===== src/rtl/battle_round_controller.sv =====
// battle_round_controller
//   Sequences one damage-calculation pass per enabled frame. It pulses the
//   calculator start, waits a bounded number of cycles for the calculator to
//   finish, then applies the returned damage/heal to player HP. It also owns
//   the invulnerability frames, game over and the sticky error flags.
// Ports
//   i_clk, i_reset          clock, synchronous active-high reset
//   i_frame_tick, i_enable  frame pulse and battle-phase enable
//   o_calc_start            one-cycle start pulse to the damage calculator
//   i_calc_done             calculator complete pulse
//   i_calc_damage/heal      calculator results, valid with i_calc_done
//   o_hp                    current player HP
//   o_hit_flash             high while invulnerability is active
//   o_game_over             high once HP reaches 0, held until reset
//   o_busy                  high in START/WAIT/APPLY
//   o_timeout_err           sticky: a pass was aborted on timeout
//   o_frame_overrun         sticky: a frame tick arrived while busy
module battle_round_controller #(
    parameter int unsigned MAX_HP   = 100,
    parameter int unsigned HEAL_AMT = 10,
    parameter int unsigned IFRAMES  = 2,
    parameter int unsigned TIMEOUT  = 16
) (
    input  logic       i_clk,
    input  logic       i_reset,
    input  logic       i_frame_tick,
    input  logic       i_enable,
    output logic       o_calc_start,
    input  logic       i_calc_done,
    input  logic [7:0] i_calc_damage,
    input  logic       i_calc_heal,
    output logic [7:0] o_hp,
    output logic       o_hit_flash,
    output logic       o_game_over,
    output logic       o_busy,
    output logic       o_timeout_err,
    output logic       o_frame_overrun
);

    localparam int unsigned TW = $clog2(TIMEOUT);
    localparam int unsigned IW = (IFRAMES > 0) ? $clog2(IFRAMES + 1) : 1;

    localparam logic [2:0] S_IDLE  = 3'd0;
    localparam logic [2:0] S_START = 3'd1;
    localparam logic [2:0] S_WAIT  = 3'd2;
    localparam logic [2:0] S_APPLY = 3'd3;
    localparam logic [2:0] S_DEAD  = 3'd4;

    logic [2:0]    r_state, w_state_nxt;
    logic [TW-1:0] r_timer, w_timer_nxt;
    logic [IW-1:0] r_invuln, w_invuln_nxt;
    logic [7:0]    r_hp, w_hp_nxt;
    logic [7:0]    r_dmg, w_dmg_nxt;
    logic          r_heal, w_heal_nxt;
    logic          r_calc_start, r_busy, r_hit_flash;
    logic          r_game_over, w_game_over_nxt;
    logic          r_timeout_err, w_timeout_err_nxt;
    logic          r_frame_overrun, w_frame_overrun_nxt;

    // Damage application arithmetic; only consumed in APPLY
    logic [7:0] w_d;
    logic [7:0] w_hp_sub;
    logic [8:0] w_hp_heal;
    logic [7:0] w_hp_cap;

    always_comb begin
        w_d       = (r_invuln != '0) ? 8'd0 : r_dmg;
        w_hp_sub  = (w_d >= r_hp) ? 8'd0 : r_hp - w_d;
        w_hp_heal = {1'b0, w_hp_sub} + 9'(HEAL_AMT);
        w_hp_cap  = (w_hp_heal > 9'(MAX_HP)) ? 8'(MAX_HP) : w_hp_heal[7:0];
    end

    // Next-state and next-register logic
    always_comb begin
        w_state_nxt         = r_state;
        w_timer_nxt         = r_timer;
        w_invuln_nxt        = r_invuln;
        w_hp_nxt            = r_hp;
        w_dmg_nxt           = r_dmg;
        w_heal_nxt          = r_heal;
        w_game_over_nxt     = r_game_over;
        w_timeout_err_nxt   = r_timeout_err;
        w_frame_overrun_nxt = r_frame_overrun;

        // Invulnerability runs on frame time; frozen once dead
        if (r_state != S_DEAD && i_frame_tick && r_invuln != '0) begin
            w_invuln_nxt = r_invuln - IW'(1);
        end

        // A tick while a pass is in flight is dropped, not queued
        if (i_frame_tick && r_busy) begin
            w_frame_overrun_nxt = 1'b1;
        end

        case (r_state)
            S_IDLE: begin
                if (i_frame_tick && i_enable) begin
                    w_state_nxt = S_START;
                end
            end
            S_START: begin
                w_timer_nxt = '0;
                w_state_nxt = S_WAIT;
            end
            S_WAIT: begin
                if (i_calc_done) begin
                    w_dmg_nxt   = i_calc_damage;
                    w_heal_nxt  = i_calc_heal;
                    w_state_nxt = S_APPLY;
                end else if (r_timer == TW'(TIMEOUT - 1)) begin
                    w_timeout_err_nxt = 1'b1;
                    w_state_nxt       = S_IDLE;
                end else begin
                    w_timer_nxt = r_timer + TW'(1);
                end
            end
            S_APPLY: begin
                if (w_hp_sub == 8'd0) begin
                    w_hp_nxt        = 8'd0;
                    w_game_over_nxt = 1'b1;
                    w_state_nxt     = S_DEAD;
                end else begin
                    w_hp_nxt    = r_heal ? w_hp_cap : w_hp_sub;
                    w_state_nxt = S_IDLE;
                end
                // Reload wins over a same-cycle frame-tick decrement
                if (w_d != 8'd0) begin
                    w_invuln_nxt = IW'(IFRAMES);
                end
            end
            S_DEAD: begin
                w_state_nxt = S_DEAD;
            end
            default: begin
                w_state_nxt = S_IDLE;
            end
        endcase
    end

    // State and output registers; outputs follow the next state so they align with it
    always_ff @(posedge i_clk) begin
        if (i_reset) begin
            r_state         <= S_IDLE;
            r_timer         <= '0;
            r_invuln        <= '0;
            r_hp            <= 8'(MAX_HP);
            r_dmg           <= 8'd0;
            r_heal          <= 1'b0;
            r_calc_start    <= 1'b0;
            r_busy          <= 1'b0;
            r_hit_flash     <= 1'b0;
            r_game_over     <= 1'b0;
            r_timeout_err   <= 1'b0;
            r_frame_overrun <= 1'b0;
        end else begin
            r_state         <= w_state_nxt;
            r_timer         <= w_timer_nxt;
            r_invuln        <= w_invuln_nxt;
            r_hp            <= w_hp_nxt;
            r_dmg           <= w_dmg_nxt;
            r_heal          <= w_heal_nxt;
            r_calc_start    <= (w_state_nxt == S_START);
            r_busy          <= (w_state_nxt == S_START) || (w_state_nxt == S_WAIT) ||
                               (w_state_nxt == S_APPLY);
            r_hit_flash     <= (w_invuln_nxt != '0);
            r_game_over     <= w_game_over_nxt;
            r_timeout_err   <= w_timeout_err_nxt;
            r_frame_overrun <= w_frame_overrun_nxt;
        end
    end

    assign o_calc_start    = r_calc_start;
    assign o_hp            = r_hp;
    assign o_hit_flash     = r_hit_flash;
    assign o_game_over     = r_game_over;
    assign o_busy          = r_busy;
    assign o_timeout_err   = r_timeout_err;
    assign o_frame_overrun = r_frame_overrun;

endmodule


===== config.mk =====
export PLATFORM = ihp-sg13g2
export DESIGN_NAME = battle_round_controller
export DESIGN_NICKNAME = d
export VERILOG_FILES = /design/src/rtl/battle_round_controller.sv
export SDC_FILE = /design/constraint.sdc
export NUM_CORES = 1
export LEC_CHECK = 0
export ABC_AREA = 1
export BUFFER_PORTS_ARGS = -buffer_cell sg13g2_buf_2
export CAP_MARGIN = 20
export CORE_AREA = 30 30 110 113
export CTS_CLUSTER_DIAMETER = 150
export DETAILED_ROUTE_END_ITERATION = 10
export DIE_AREA = 0 0 140 143
export GPL_ROUTABILITY_DRIVEN = 0
export PLACE_DENSITY = 0.82
export SETUP_SLACK_MARGIN = 0.1
export SYNTH_ARGS = -nofsm -noshare
export SYNTH_HDL_FRONTEND = slang
export SYNTH_SLANG_ARGS = --single-unit
export TNS_END_PERCENT = 20

===== constraint.sdc =====
create_clock -name i_clk -period 2.8 [get_ports i_clk]
set_clock_uncertainty 0.1 [all_clocks]
set_input_delay 0.28 -clock i_clk [delete_from_list [all_inputs] [get_ports i_clk]]
set_output_delay 0.28 -clock i_clk [all_outputs]
set_load 0.02 [all_outputs]

===== ihp-sg13g2_excerpts/config.mk =====
# Excerpt of ihp-sg13g2/config.mk
# A value set with ?= is a default, which the design's own settings replace.
export DONT_USE_CELLS += \
sg13g2_lgcp_1 \
sg13g2_sighold \
sg13g2_slgcp_1 \
sg13g2_dfrbp_2
export MIN_ROUTING_LAYER    ?= Metal2
export MAX_ROUTING_LAYER    ?= Metal5

===== ihp-sg13g2_excerpts/tech.lef =====
# Excerpt of ihp-sg13g2/lef/sg13g2_tech.lef
LAYER Metal1
  TYPE ROUTING ;
  DIRECTION HORIZONTAL ;
  PITCH 0.42 ;
  WIDTH 0.16 ;
END Metal1
LAYER Metal2
  TYPE ROUTING ;
  DIRECTION VERTICAL ;
  PITCH 0.48 ;
  WIDTH 0.20 ;
END Metal2
LAYER Metal3
  TYPE ROUTING ;
  DIRECTION HORIZONTAL ;
  PITCH 0.42 ;
  WIDTH 0.20 ;
END Metal3
LAYER Metal4
  TYPE ROUTING ;
  DIRECTION VERTICAL ;
  PITCH 0.48 ;
  WIDTH 0.20 ;
END Metal4
LAYER Metal5
  TYPE ROUTING ;
  DIRECTION HORIZONTAL ;
  PITCH 0.42 ;
  WIDTH 0.20 ;
END Metal5
# Excerpt of ihp-sg13g2/lef/sg13g2_stdcell.lef
SITE CoreSite
  CLASS CORE ;
  SIZE 0.48 BY 3.78 ;
END CoreSite

===== ihp-sg13g2_excerpts/setRC.tcl =====
# Excerpt of ihp-sg13g2/setRC.tcl
# kohm/um and pF/um, for estimates until the routed wires are extracted.
set_layer_rc -layer Metal2 -resistance 2.53519E-03 -capacitance 1.69121E-04
set_layer_rc -layer Metal3 -resistance 1.54329E-03 -capacitance 1.82832E-04
set_layer_rc -layer Metal4 -resistance 6.31424E-04 -capacitance 1.66454E-04
set_layer_rc -layer Metal5 -resistance 6.84051E-04 -capacitance 8.57431E-05
set_wire_rc -signal -resistance 2.07259E-03 -capacitance 1.73072E-04
set_wire_rc -clock -resistance 2.48603E-03 -capacitance 1.44812E-04

===== ihp-sg13g2_excerpts/cells.lib =====
/* Parts of the Liberty data used for synthesis and timing (excerpt, values as in the source).
   Cells: for some kinds of gate, the type with the most instances after synthesis (run 1). It also
   covers part of the worst setup path after layout (run 1). Delay tables are given for some arcs of
   that path, cut to the rows and columns near its slews and loads. The other tables are samples,
   cut to their first index points. Other cells, attributes and tables are omitted. */
/* ihp-sg13g2/lib/sg13g2_stdcell_typ_1p20V_25C.lib */
library (sg13g2_stdcell_typ_1p20V_25C) {
  delay_model : table_lookup;
  capacitive_load_unit (1,pf);
  leakage_power_unit : "1pW";
  time_unit : "1ns";
  voltage_unit : "1V";
  input_threshold_pct_fall : 50;
  input_threshold_pct_rise : 50;
  nom_temperature : 25;
  nom_voltage : 1.2;
  output_threshold_pct_fall : 50;
  output_threshold_pct_rise : 50;
  slew_lower_threshold_pct_fall : 20;
  slew_lower_threshold_pct_rise : 20;
  slew_upper_threshold_pct_fall : 80;
  slew_upper_threshold_pct_rise : 80;
  operating_conditions (sg13g2_stdcell_typ_1p20V_25C) {
    process : 1;
    temperature : 25;
    voltage : 1.2;
  }
  power_lut_template (POWER_7x7ds1) {
    variable_1 : input_transition_time;
    variable_2 : total_output_net_capacitance;
  }
  lu_table_template (TIMING_DELAY_7x7ds1) {
    variable_1 : input_net_transition;
    variable_2 : total_output_net_capacitance;
  }
  cell (sg13g2_a21oi_1) {
    area : 9.072;
    cell_leakage_power : 114.477;
    pin (Y) {
      direction : "output";
      function : "!((A1*A2)+B1)";
      timing () {
        related_pin : "A1";
        timing_sense : negative_unate;
        timing_type : combinational;
        cell_rise (TIMING_DELAY_7x7ds1) {
          index_1 ("0.0966, 0.174, 0.3294");
          index_2 ("0.001, 0.0234, 0.039");
          values ( \
            "0.0726478, 0.211162, 0.301619", \
            "0.0867366, 0.238452, 0.33006", \
            "0.104241, 0.286579, 0.384197" \
          );
        }
      }
      internal_power () {
        related_pin : "B1";
        rise_power (POWER_7x7ds1) {
          index_1 ("0.0186, 0.0966");
          index_2 ("0.001, 0.0234");
          values ( \
            "0.00220478, 0.00264468", \
            "0.00214634, 0.00240001" \
          );
        }
      }
    }
    pin (A1) {
      direction : "input";
      capacitance : 0.00301392;
    }
    pin (A2) {
      direction : "input";
      capacitance : 0.00304949;
    }
    pin (B1) {
      direction : "input";
      capacitance : 0.00287829;
    }
  }
  cell (sg13g2_buf_1) {
    area : 7.2576;
    pin (X) {
      direction : "output";
      function : "A";
      timing () {
        related_pin : "A";
        timing_sense : positive_unate;
        timing_type : combinational;
        cell_rise (TIMING_DELAY_7x7ds1) {
          index_1 ("0.0966, 0.174, 0.3294");
          index_2 ("0.0234, 0.039, 0.0648");
          values ( \
            "0.149228, 0.192875, 0.26469", \
            "0.170779, 0.214343, 0.286279", \
            "0.202704, 0.246186, 0.317797" \
          );
        }
      }
    }
    pin (A) {
      direction : "input";
      capacitance : 0.00226339;
    }
  }
  cell (sg13g2_dfrbpq_1) {
    area : 48.9888;
    pin (Q) {
      direction : "output";
      function : "IQ";
      timing () {
        related_pin : "CLK";
        timing_sense : non_unate;
        timing_type : rising_edge;
        cell_fall (TIMING_DELAY_7x7ds1) {
          index_1 ("0.0186, 0.0966");
          index_2 ("0.001, 0.0234, 0.039");
          values ( \
            "0.154285, 0.209118, 0.243731", \
            "0.191894, 0.246853, 0.281603" \
          );
        }
      }
    }
    pin (CLK) {
      direction : "input";
      capacitance : 0.00276968;
    }
    pin (D) {
      direction : "input";
      capacitance : 0.00141962;
    }
    pin (RESET_B) {
      direction : "input";
      capacitance : 0.00508666;
    }
    ff (IQ,IQN) {
      clear : "RESET_B'";
      clocked_on : "CLK";
      next_state : "D";
    }
  }
  cell (sg13g2_inv_1) {
    area : 5.4432;
    cell_leakage_power : 63.0032;
    pin (Y) {
      direction : "output";
      function : "!(A)";
    }
    pin (A) {
      direction : "input";
      capacitance : 0.00286745;
    }
  }
  cell (sg13g2_inv_2) {
    area : 7.2576;
    pin (Y) {
      direction : "output";
      function : "!(A)";
      timing () {
        related_pin : "A";
        timing_sense : negative_unate;
        timing_type : combinational;
        cell_fall (TIMING_DELAY_7x7ds1) {
          index_1 ("0.0966, 0.174, 0.3294");
          index_2 ("0.001, 0.0468");
          values ( \
            "0.0342181, 0.117249", \
            "0.0429622, 0.15119", \
            "0.0539328, 0.201876" \
          );
        }
      }
    }
    pin (A) {
      direction : "input";
      capacitance : 0.00567488;
    }
  }
  cell (sg13g2_nand2_1) {
    area : 7.2576;
    cell_leakage_power : 81.2456;
    pin (Y) {
      direction : "output";
      function : "!(A*B)";
    }
    pin (A) {
      direction : "input";
      capacitance : 0.00288593;
    }
    pin (B) {
      direction : "input";
      capacitance : 0.00297812;
    }
  }
  cell (sg13g2_nand2_2) {
    area : 10.8864;
    pin (Y) {
      direction : "output";
      function : "!(A*B)";
      timing () {
        related_pin : "A";
        timing_sense : negative_unate;
        timing_type : combinational;
        cell_fall (TIMING_DELAY_7x7ds1) {
          index_1 ("0.0186, 0.0966, 0.174");
          index_2 ("0.001, 0.0468");
          values ( \
            "0.027759, 0.128487", \
            "0.0486642, 0.169885", \
            "0.0604594, 0.205843" \
          );
        }
      }
    }
    pin (A) {
      direction : "input";
      capacitance : 0.00559162;
    }
    pin (B) {
      direction : "input";
      capacitance : 0.00571313;
    }
  }
  cell (sg13g2_nor3_2) {
    area : 16.3296;
    pin (Y) {
      direction : "output";
      function : "!(A+B+C)";
      timing () {
        related_pin : "C";
        timing_sense : negative_unate;
        timing_type : combinational;
        cell_rise (TIMING_DELAY_7x7ds1) {
          index_1 ("0.0186, 0.0966");
          index_2 ("0.001, 0.0468");
          values ( \
            "0.0462979, 0.253526", \
            "0.0695274, 0.282839" \
          );
        }
      }
    }
    pin (A) {
      direction : "input";
      capacitance : 0.00575969;
    }
    pin (B) {
      direction : "input";
      capacitance : 0.0057518;
    }
    pin (C) {
      direction : "input";
      capacitance : 0.00557185;
    }
  }
}

Use of the excerpt's cells after synthesis (run 1)
- instances and area (cell type ; count ; total area (um^2)):
    inv_1 ; 40 ; 217.7
    a21oi_1 ; 37 ; 335.7
    nand2_1 ; 34 ; 246.8
    dfrbpq_1 ; 32 ; 1567.6
    nand2_2 ; 17 ; 185.1
    buf_1 ; 5 ; 36.3
    inv_2 ; 2 ; 14.5
    nor3_2 ; 1 ; 16.3
    types not in the excerpt (20) ; 95 ; 947.0
    all cells ; 263 ; 3567.0

Cell delays on the worst setup path of the routed design (run 1)
With extracted wires. A load is pins plus wire; the timer also models wire resistance, so a delay can differ from the table's value at that load.
- path kind: flip-flop to flip-flop
- clock arrival at the launching flip-flop: 0.2205 ns
- arcs (cell type ; timing arc ; transitions ; wire delay to the input (ns) ; input transition (ns) ; fanout ; load capacitance (pF) ; cell delay (ns)):
    dfrbpq_1 ; CLK -> Q ; rise -> fall ; 0.0000 ; 0.0359 ; 3 ; 0.0147 ; 0.1960
    nor2_2 ; B -> Y ; fall -> rise ; 0.0001 ; 0.0531 ; 8 ; 0.0424 ; 0.1698
    buf_1 ; A -> X ; rise -> rise ; 0.0002 ; 0.1876 ; 8 ; 0.0339 ; 0.2027
    nand3_1 ; A -> Y ; rise -> fall ; 0.0003 ; 0.1443 ; 3 ; 0.0174 ; 0.1958
    a21oi_1 ; A1 -> Y ; fall -> rise ; 0.0002 ; 0.1762 ; 2 ; 0.0132 ; 0.1698
    inv_2 ; A -> Y ; rise -> fall ; 0.0001 ; 0.1364 ; 2 ; 0.0109 ; 0.0594
    nand2_1 ; A -> Y ; fall -> rise ; 0.0001 ; 0.0407 ; 1 ; 0.0064 ; 0.0455
    nand2_2 ; A -> Y ; rise -> fall ; 0.0000 ; 0.0407 ; 2 ; 0.0111 ; 0.0572
    nand2_1 ; A -> Y ; fall -> rise ; 0.0001 ; 0.0499 ; 1 ; 0.0071 ; 0.0510
    nand2_2 ; A -> Y ; rise -> fall ; 0.0000 ; 0.0430 ; 2 ; 0.0135 ; 0.0634
    nand2_2 ; A -> Y ; fall -> rise ; 0.0001 ; 0.0544 ; 2 ; 0.0109 ; 0.0456
    nand2_2 ; A -> Y ; rise -> fall ; 0.0001 ; 0.0399 ; 2 ; 0.0129 ; 0.0610
    nand2_2 ; A -> Y ; fall -> rise ; 0.0002 ; 0.0517 ; 8 ; 0.0440 ; 0.0998
    inv_2 ; A -> Y ; rise -> fall ; 0.0002 ; 0.1119 ; 3 ; 0.0140 ; 0.0610
    nand2_2 ; A -> Y ; fall -> rise ; 0.0001 ; 0.0422 ; 2 ; 0.0115 ; 0.0428
    nand2_2 ; B -> Y ; rise -> fall ; 0.0001 ; 0.0494 ; 4 ; 0.0157 ; 0.0766
    nand3_1 ; A -> Y ; fall -> rise ; 0.0001 ; 0.0692 ; 2 ; 0.0105 ; 0.0733
    nand2_1 ; B -> Y ; rise -> fall ; 0.0001 ; 0.0676 ; 2 ; 0.0097 ; 0.0896
    nor3_2 ; C -> Y ; fall -> rise ; 0.0000 ; 0.0719 ; 1 ; 0.0036 ; 0.0744
    nor2_1 ; B -> Y ; rise -> fall ; 0.0000 ; 0.0673 ; 1 ; 0.0060 ; 0.0503
    nor2_2 ; B -> Y ; fall -> rise ; 0.0000 ; 0.0408 ; 1 ; 0.0019 ; 0.0398
- arrival: 2.1474 ns
- data required time: 2.8062 ns
- setup slack: 0.6588 ns

==> impl_metrics.ini, run 1 <==
[clock_network]
htreeDepth = 3
postCtsSetupRepairBufs = 0
clk_pin_slew_ns = 0.04
clkSinkCount = 32
cts_buffer_depth = 2
cts_tree = built
post_cts_resized = 0
hold_buffers = 0
cts-root-buf = buf_4
cts_made_buffers = 9
clk_latency_ns = 0.22

[placement]
portBuffers = 27
post-dp-hpwl_um = 5320

[logic_synthesis]
netlist_instances = 263
synth.area.top_cells = dfrbpq_1 44%, a21oi_1 9.4%, nand2_1 6.9%, inv_1 6.1%, nand2_2 5.2%
seq_area_frac_synth_pct = 43.9
avgSynthCellArea_um2 = 13.6
netlist_area_um2 = 3570
ys_seq_elements = 32
synth_largest_area_cell = dfrbpq_1
synth_top_cell_area_share_pct = 43.9
synth_cell_type_count = 28
yosys_warnings = 1

[routing]
wl_um = 6500
routed-via-count = 1808
wl_per_cell_um = 19.5
first_pass_iters = 5
vias_per_cell = 5.41
detail-route-antenna-nets = 0
drt_iter0_markers = 70
drc = 0

[timing]
post-route-min-period_ns = 2.14
setup_tns_ns = 0
drv_fanout = 0
maxSlewViolCount = 0
hold_viol_final = 0
fin_crit_sh_pct = 76.5
worst_slew_pin_slew_ns = 0.296
max_freq_ghz = 0.467
slew_headroom_pct = 88.2
rsz0062_at_grt = false
final-setup-viol-count = 0

[cells_and_area]
antenna_cells = 0
num-fill-cells = 335
regArea_um2 = 1570
drive_gt1_share_pct = 18.6
post-route-util_pct = 66.1
synthToLayoutAreaGrowth_pct = 17.2
num-nets-final = 350
multi_input_area_um2 = 1700

[worst_setup_path]
required_ns = 2.81
crit_type = flip-flop to flip-flop
cp_data_arrival_time_ns = 2.15
cp_max_fo = 8
cp-end-kind = flip-flop
r2r_setup_slack_ns = 0.66
crit_path_start_kind = flip-flop

[die]
chipHeight_um = 143
die_w_um = 140
core_area_um2 = 6330
n_tap_cell = 0
start_util_pct = 56.4
placementRows = 21
dieArea_um2 = 20000
ioPinCount = 28

[grt]
antenna_found_initial = 0
grt_pass1_vias = 1764
grt_pass1_wl_um = 10100
overflow = 0
grt_max_degree = 9
gr-usage-all-layers_pct = 4.59

[power]
power_leakage_uw = 0.153
ir_worst_vdd_v = 0.00241
fin_total_pwr_uw = 1020
power_density_nw_per_um2 = 243

[status]
status = finished clean

[flow_run]
drv_cap = 0

[worst_hold_path]
hp-class = input pin to flip-flop
Yosys cell counts:
| cell type | number |
|---|---|
| nand4_1 | 5 |
| nand3_1 | 11 |
| a21oi_1 | 37 |
| nand2_2 | 17 |
| buf_8 | 1 |
| xnor2_1 | 9 |
| nand2b_1 | 3 |
| nor3_1 | 7 |
| nor2b_2 | 1 |
| nand3b_1 | 1 |
| xor2_1 | 1 |
| nor4_1 | 1 |
| and3_1 | 1 |
| o21ai_1 | 16 |
| a21oi_2 | 1 |
| inv_1 | 40 |
| tiehi | 1 |
| nor2_2 | 4 |
| buf_1 | 5 |
| nand2_1 | 34 |
| a22oi_1 | 4 |
| nor3_2 | 1 |
| and2_1 | 3 |
| nor2b_1 | 6 |
| inv_2 | 2 |
| dfrbpq_1 | 32 |
| nor2_1 | 17 |
| a21o_1 | 2 |
sequential cells by signal, indices dropped and copies added, names as in the netlist:
register / cells
o_hp: 8
r_dmg: 8
r_timer: 4
r_state: 3
r_invuln: 2
o_busy: 1
o_calc_start: 1
o_frame_overrun: 1
o_game_over: 1
o_hit_flash: 1
o_timeout_err: 1
r_heal: 1
stage by stage:
stage | instance area [um^2] | hold slack (ns) | setup slack, ns | std cells
3_3_place_gp | 4050 | 0.176 | 0.774 | 325
2_1_floorplan | 3790 | 0.165 | 1.13 | 294
4_1_cts | 4180 | 0.104 | 0.694 | 334
6_report | 4180 | 0.113 | 0.659 | 334
3_5_place_dp | 4050 | 0.181 | 0.710 | 325
5_1_grt | 4180 | 0.0914 | 0.478 | 334
where the power goes:
group / switching [uW] / internal, uW
sequential: 8.66 / 635
combinational: 97.0 / 55.6
clock: 102 / 117
path summary, 6_finish.rpt:
kind	from	end	cells after the start
worst max-delay path	r_invuln[1]	o_hp[4]	20
worst max register to register	r_invuln[1]	o_hp[4]	20
worst min-delay path	i_reset	o_hp[4]	2
worst min register to register	r_timer[2]	r_timer[2]	2
cell usage in the layout (no fill, tap or decap), types with 4 or more instances in the layout:
| cell | synthesis | final |
|---|---|---|
| inv_1 | 40 | 40 |
| a21oi_1 | 37 | 37 |
| nand2_1 | 34 | 34 |
| dfrbpq_1 | 32 | 32 |
| tiehi | 1 | 32 |
| buf_2 | 0 | 27 |
| nor2_1 | 17 | 17 |
| nand2_2 | 17 | 17 |
| o21ai_1 | 16 | 16 |
| nand3_1 | 11 | 11 |
| buf_1 | 5 | 10 |
| xnor2_1 | 9 | 9 |
| buf_4 | 0 | 9 |
| nor3_1 | 7 | 7 |
| nor2b_1 | 6 | 6 |
| nand4_1 | 5 | 5 |
| nor2_2 | 4 | 4 |
| a22oi_1 | 4 | 4 |
worst max-delay path, cell delays in order (launching register included):
cell	delay [ns]
dfrbpq_1	0.20
nor2_2	0.17
buf_1	0.20
nand3_1	0.20
a21oi_1	0.17
inv_2	0.06
nand2_1	0.05
nand2_2	0.06
nand2_1	0.05
nand2_2	0.06
nand2_2	0.05
nand2_2	0.06
nand2_2	0.10
inv_2	0.06
nand2_2	0.04
nand2_2	0.08
nand3_1	0.07
nand2_1	0.09
nor3_2	0.07
nor2_1	0.05
nor2_2	0.04
layer usage:
layer,track usage (%),routed length [um]
Metal5,0,0
Metal4,0,205
Metal3,7.13,2810
Metal2,11.8,3490
layout make-up:
| class | count | area share (%) |
|---|---|---|
| multi-input cells | 182 | 40.7 |
| flip-flops and latches | 32 | 37.5 |
| repair buffers | 37 | 7.60 |
| tie cells | 32 | 5.56 |
| inverters | 42 | 5.56 |
| clock buffers | 9 | 3.13 |
logic make-up after synthesis:
| kind of cell | share of synthesized area [%] |
|---|---|
| AO/OA/AOI/OAI | 15.8 |
| AND/OR/NAND/NOR | 27.8 |
| other | 0.203 |
| buffers and inverters | 8.19 |
| XOR/XNOR | 4.07 |
| flip-flops | 43.9 |
Note: power is estimated with default switching activity, not from simulation.
==> run 2: changes to the inputs <==
- CORE_AREA: 30 30 110 113 -> 30 30 114 117
- DIE_AREA: 0 0 140 143 -> 0 0 144 147
- PLACE_DENSITY: 0.82 -> 0.78
- clock period: 2.8 -> 1.9 ns (I/O delays scaled with it)
==> impl_metrics.ini, run 2 (synthesis gave the netlist of run 1 again) <==
[timing]
setup_tns_ns = -0.0327
final-setup-viol-count = 3
worst_slew_pin_slew_ns = 0.290
drv_fanout = 0
slew_headroom_pct = 88.4
post-route-min-period_ns = 1.92
max_freq_ghz = 0.520
hold_viol_final = 0
maxSlewViolCount = 0
rsz0062_at_grt = true
fin_crit_sh_pct = 101
setup_ws_ns = -0.0214
holdWs_ns = 0.0246

[clock_network]
cts_tree = built
clkSinkCount = 32
clk_pin_slew_ns = 0.04
htreeDepth = 3
cts-root-buf = buf_4
clk_latency_ns = 0.22
cts_buffer_depth = 2
cts_made_buffers = 9

[power]
power_density_nw_per_um2 = 344
ir_worst_vdd_v = 0.00313
fin_total_pwr_uw = 1550
power_leakage_uw = 0.175

[grt]
grt_max_degree = 9
grt_pass1_wl_um = 10900
antenna_found_initial = 0
overflow = 0
gr-usage-all-layers_pct = 4.48
grt_pass1_vias = 1877

[cells_and_area]
synthToLayoutAreaGrowth_pct = 26.2
num-nets-final = 383
drive_gt1_share_pct = 22.9
layout_commonest_cell = inv_1
layout_common_cells = 39 x inv_1, 37 x buf_1, 35 x a21oi_1
num-fill-cells = 363
antenna_cells = 0

[worst_setup_path]
r2r-start = r_invuln[1]
required_ns = 1.90
crit_path_start_kind = flip-flop
r2r_cells = 18
cp_max_fo = 6
cp-end-kind = flip-flop
crit-reg2reg-capture = o_hp[5]
cp_data_arrival_time_ns = 1.92
crit_type = flip-flop to flip-flop
r2r_setup_slack_ns = -0.02
cp-startpoint = r_invuln[1]

[routing]
metal2_length_um = 3970
first_pass_iters = 4
dr.max_layer_used = Metal5
routed-via-count = 2000
drt_iter0_markers = 122
drc = 0
wl_metal3_um = 2860
route.metal4.wl_um = 421
detail-route-antenna-nets = 0
vias_per_cell = 5.45
wl_per_cell_um = 19.8
wl_um = 7280

[worst_hold_path]
holdCritStartpoint = i_reset
hp-class = input pin to flip-flop
min_path_cells = 2
worst_hold_path.endpoint = o_hit_flash

[die]
core_area_um2 = 6950
die_w_um = 144
dieArea_um2 = 21200
n_tap_cell = 0
start_util_pct = 51.4
ioPinCount = 28
chipHeight_um = 147
placementRows = 22

[placement]
dp_slack_ns = -0.0740
post-dp-hpwl_um = 5550
portBuffers = 27

[status]
failed_checks = negative setup slack
status = finished, violations left

[flow_run]
drv_cap = 0
==> run 2: cell types whose count changed in the layout (fill, tap and decap cells not counted) <==
cell and delta:
a21oi_2 +2, dfrbpq_1 -2, nor2_1 -2, buf_8 +1, a21oi_1 -2, inv_1 -1, buf_2 +5, buf_1 +27
nand2_2 +9, nor2_2 +2, dfrbpq_2 +2, inv_2 +1, nand2_1 -9
==> run 2: through the flow <==
step	cells	instance area [um^2]	utilization, %
2_1_floorplan	294	3790	-
3_3_place_gp	334	4120	59.2
3_5_place_dp	334	4120	59.2
4_1_cts	353	4350	62.7
5_1_grt	367	4500	64.8
6_report	367	4500	64.8
==> run 2: worst max-delay path: stages, from the launching register on <==
cell and delay (ns):
dfrbpq_2 0.19, nor2_2 0.14, buf_2 0.13, nand3_1 0.15
a21oi_1 0.15, nand2_2 0.09, nand2_2 0.04, nand2_2 0.05
nand2_2 0.04, nand2_2 0.05, nand2_2 0.06, buf_1 0.09
buf_1 0.07, buf_1 0.06, buf_1 0.08, buf_2 0.10
a21oi_1 0.04, o21ai_1 0.10, nand2_1 0.05
==> run 2: where the power goes <==
| part | switching [uW] | internal, uW |
|---|---|---|
| combinational | 164 | 109 |
| clock | 152 | 173 |
| sequential | 13.6 | 936 |
==> run 2: how the worst max path moves through the flow <==
| stage | end | slack [ns] | cells past startpoint |
|---|---|---|---|
| 5_1_grt | o_hp[5] | -0.15 | 18 |
| 3_5_place_dp | o_hp[4] | -0.07 | 16 |
| 2_1_floorplan | o_hp[4] | 0.23 | 20 |
| 4_1_cts | o_hp[4] | 0.09 | 20 |
| 3_3_place_gp | o_hp[4] | 0.03 | 15 |
| 6_report | o_hp[5] | -0.02 | 18 |
==> run 2: layout make-up <==
class / instances / area [um^2] / share of cell area (%)
Multi-Input combinational cell: 182 / 1750 / 38.9
Clock buffer: 9 / 131 / 2.90
Timing Repair Buffer: 70 / 582 / 12.9
Tie cell: 32 / 232 / 5.16
Sequential cell: 32 / 1570 / 34.9
Inverter: 42 / 234 / 5.20
==> run 2: per-layer routing <==
layer	vias to the layer above	global-route usage [%]
Metal1	1055	-
Metal2	864	11.9
Metal3	79	6.70
Metal4	2	0
Metal5	-	0
==> run 2: repair_timing <==
action | 4_1_cts | 5_1_grt
resized for setup | 8 | 16
setup buffers | 10 | 14
endpoints found under the setup margin | 7 | 9
cloned | 0 | 0
pin swaps | 3 | 19
hold buffers | 0 | 0
==> run 3: changes to the inputs <==
- CAP_MARGIN: 20 -> 40
- RECOVER_POWER: default -> 50
- SKIP_LAST_GASP: default -> 1
==> impl_metrics.ini, run 3 (synthesis gave the netlist of run 1 again) <==
[status]
status = finished, violations left
failed_checks = negative setup slack

[die]
start_util_pct = 51.4
chipHeight_um = 147
placementRows = 22
ioPinCount = 28
die_w_um = 144
n_tap_cell = 0
dieArea_um2 = 21200
core_area_um2 = 6950

[timing]
slew_headroom_pct = 88.9
setup_tns_ns = -0.0298
maxSlewViolCount = 0
final-setup-viol-count = 2
max_freq_ghz = 0.521
rsz0062_at_grt = true
setup_ws_ns = -0.0181
worst_slew_pin_slew_ns = 0.278
drv_fanout = 0
fin_crit_sh_pct = 101
post-route-min-period_ns = 1.92
holdWs_ns = 0.0259
hold_viol_final = 0

[power]
ir_worst_vdd_v = 0.00336
power_leakage_uw = 0.174
power_density_nw_per_um2 = 346

[worst_hold_path]
hp-class = input pin to flip-flop

[cells_and_area]
num-fill-cells = 371
antenna_cells = 0
multi_input_area_um2 = 1750
drive_gt1_share_pct = 19.1
synthToLayoutAreaGrowth_pct = 25.5
layout_common_cells = 51 x buf_1, 39 x inv_1, 35 x a21oi_1
fin_cells = 367
layout_commonest_cell = buf_1
regArea_um2 = 1570
num-nets-final = 383
post-route-util_pct = 64.4

[worst_setup_path]
required_ns = 1.90
crit_type = flip-flop to flip-flop
cp_max_fo = 6
cp_data_arrival_time_ns = 1.92
cp-end-kind = flip-flop
crit_path_start_kind = flip-flop

[routing]
drt_iter0_markers = 122
route.metal4.wl_um = 460
routed-via-count = 2003
vias_per_cell = 5.46
wl_metal3_um = 2860
detail-route-antenna-nets = 0
wl_um = 7280
drc = 0
wl_per_cell_um = 19.8
metal2_length_um = 3900
first_pass_iters = 4

[grt]
grt_max_degree = 9
overflow = 0
grt_pass1_vias = 1877
grt_pass1_wl_um = 10900
gr-usage-all-layers_pct = 4.48
antenna_found_initial = 0

[placement]
post-dp-hpwl_um = 5550
placedCellCount = 334
portBuffers = 27

[clock_network]
hold_buffers = 0
cts_made_buffers = 9
cts_tree = built
clk_latency_ns = 0.22
clk_pin_slew_ns = 0.04
htreeDepth = 3
cts_buffer_depth = 2
clkSinkCount = 32
cts-root-buf = buf_4

[flow_run]
drv_cap = 0
-- run 3: cell types whose count changed in the layout (fill, tap and decap cells not counted) --
cell,before,now
buf_1,37,51
buf_2,32,18
-- run 3: per-stage QoR --
stage / power [uW] / instance area [um^2] / setup WS, ns
after floorplan: 1120 / 3790 / 0.230
after global placement: 1180 / 4120 / 0.0281
after detailed placement: 1190 / 4120 / -0.0740
after CTS: 1530 / 4350 / 0.0932
after global routing: 1610 / 4480 / -0.145
final: 1550 / 4480 / -0.0181
-- run 3: final cells by class --
class	count	area share, %
Multi-Input combinational cell	182	39.1
Clock buffer	9	2.92
Tie cell	32	5.19
Inverter	42	5.23
Timing Repair Buffer	70	12.4
Sequential cell	32	35.1
-- run 3: what timing repair did --
item	4_1_cts	5_1_grt
setup endpoints to repair	7	9
cloned	0	0
setup buffers	10	14
gates resized for setup	8	16
pin swaps	3	19
-- run 3: worst max-delay path, cell delays in order (launching register included) --
cell	delay (ns)
dfrbpq_2	0.19
nor2_2	0.14
buf_2	0.13
nand3_1	0.15
a21oi_1	0.15
nand2_2	0.09
nand2_2	0.04
nand2_2	0.05
nand2_2	0.04
nand2_2	0.05
nand2_2	0.06
buf_1	0.09
buf_1	0.07
buf_1	0.06
buf_1	0.08
buf_2	0.10
a21oi_1	0.04
o21ai_1	0.10
nand2_1	0.05
-- run 3: routing by layer --
metal / track usage, % / vias to the layer above / share of wire [%]
Metal5: 0 / - / 0.73
Metal4: 0 / 6 / 6.3
Metal3: 6.70 / 79 / 39
Metal2: 11.9 / 863 / 54
Metal1: - / 1055 / -
-- run 3: report_power, final --
| group | switching (uW) | internal (uW) |
|---|---|---|
| clock network | 153 | 173 |
| logic | 164 | 108 |
| registers | 13.4 | 936 |
| total | 331 | 1220 |
-- run 3: final timing paths --
path	startpoint	to	slack, ns	cells past startpoint
setup reg to reg	r_invuln[1]	o_hp[5]	-0.02	18
hold reg to reg	r_timer[2]	r_timer[2]	0.19	2
hold / removal	i_reset	o_hit_flash	0.03	2
setup / recovery	r_invuln[1]	o_hp[5]	-0.02	18
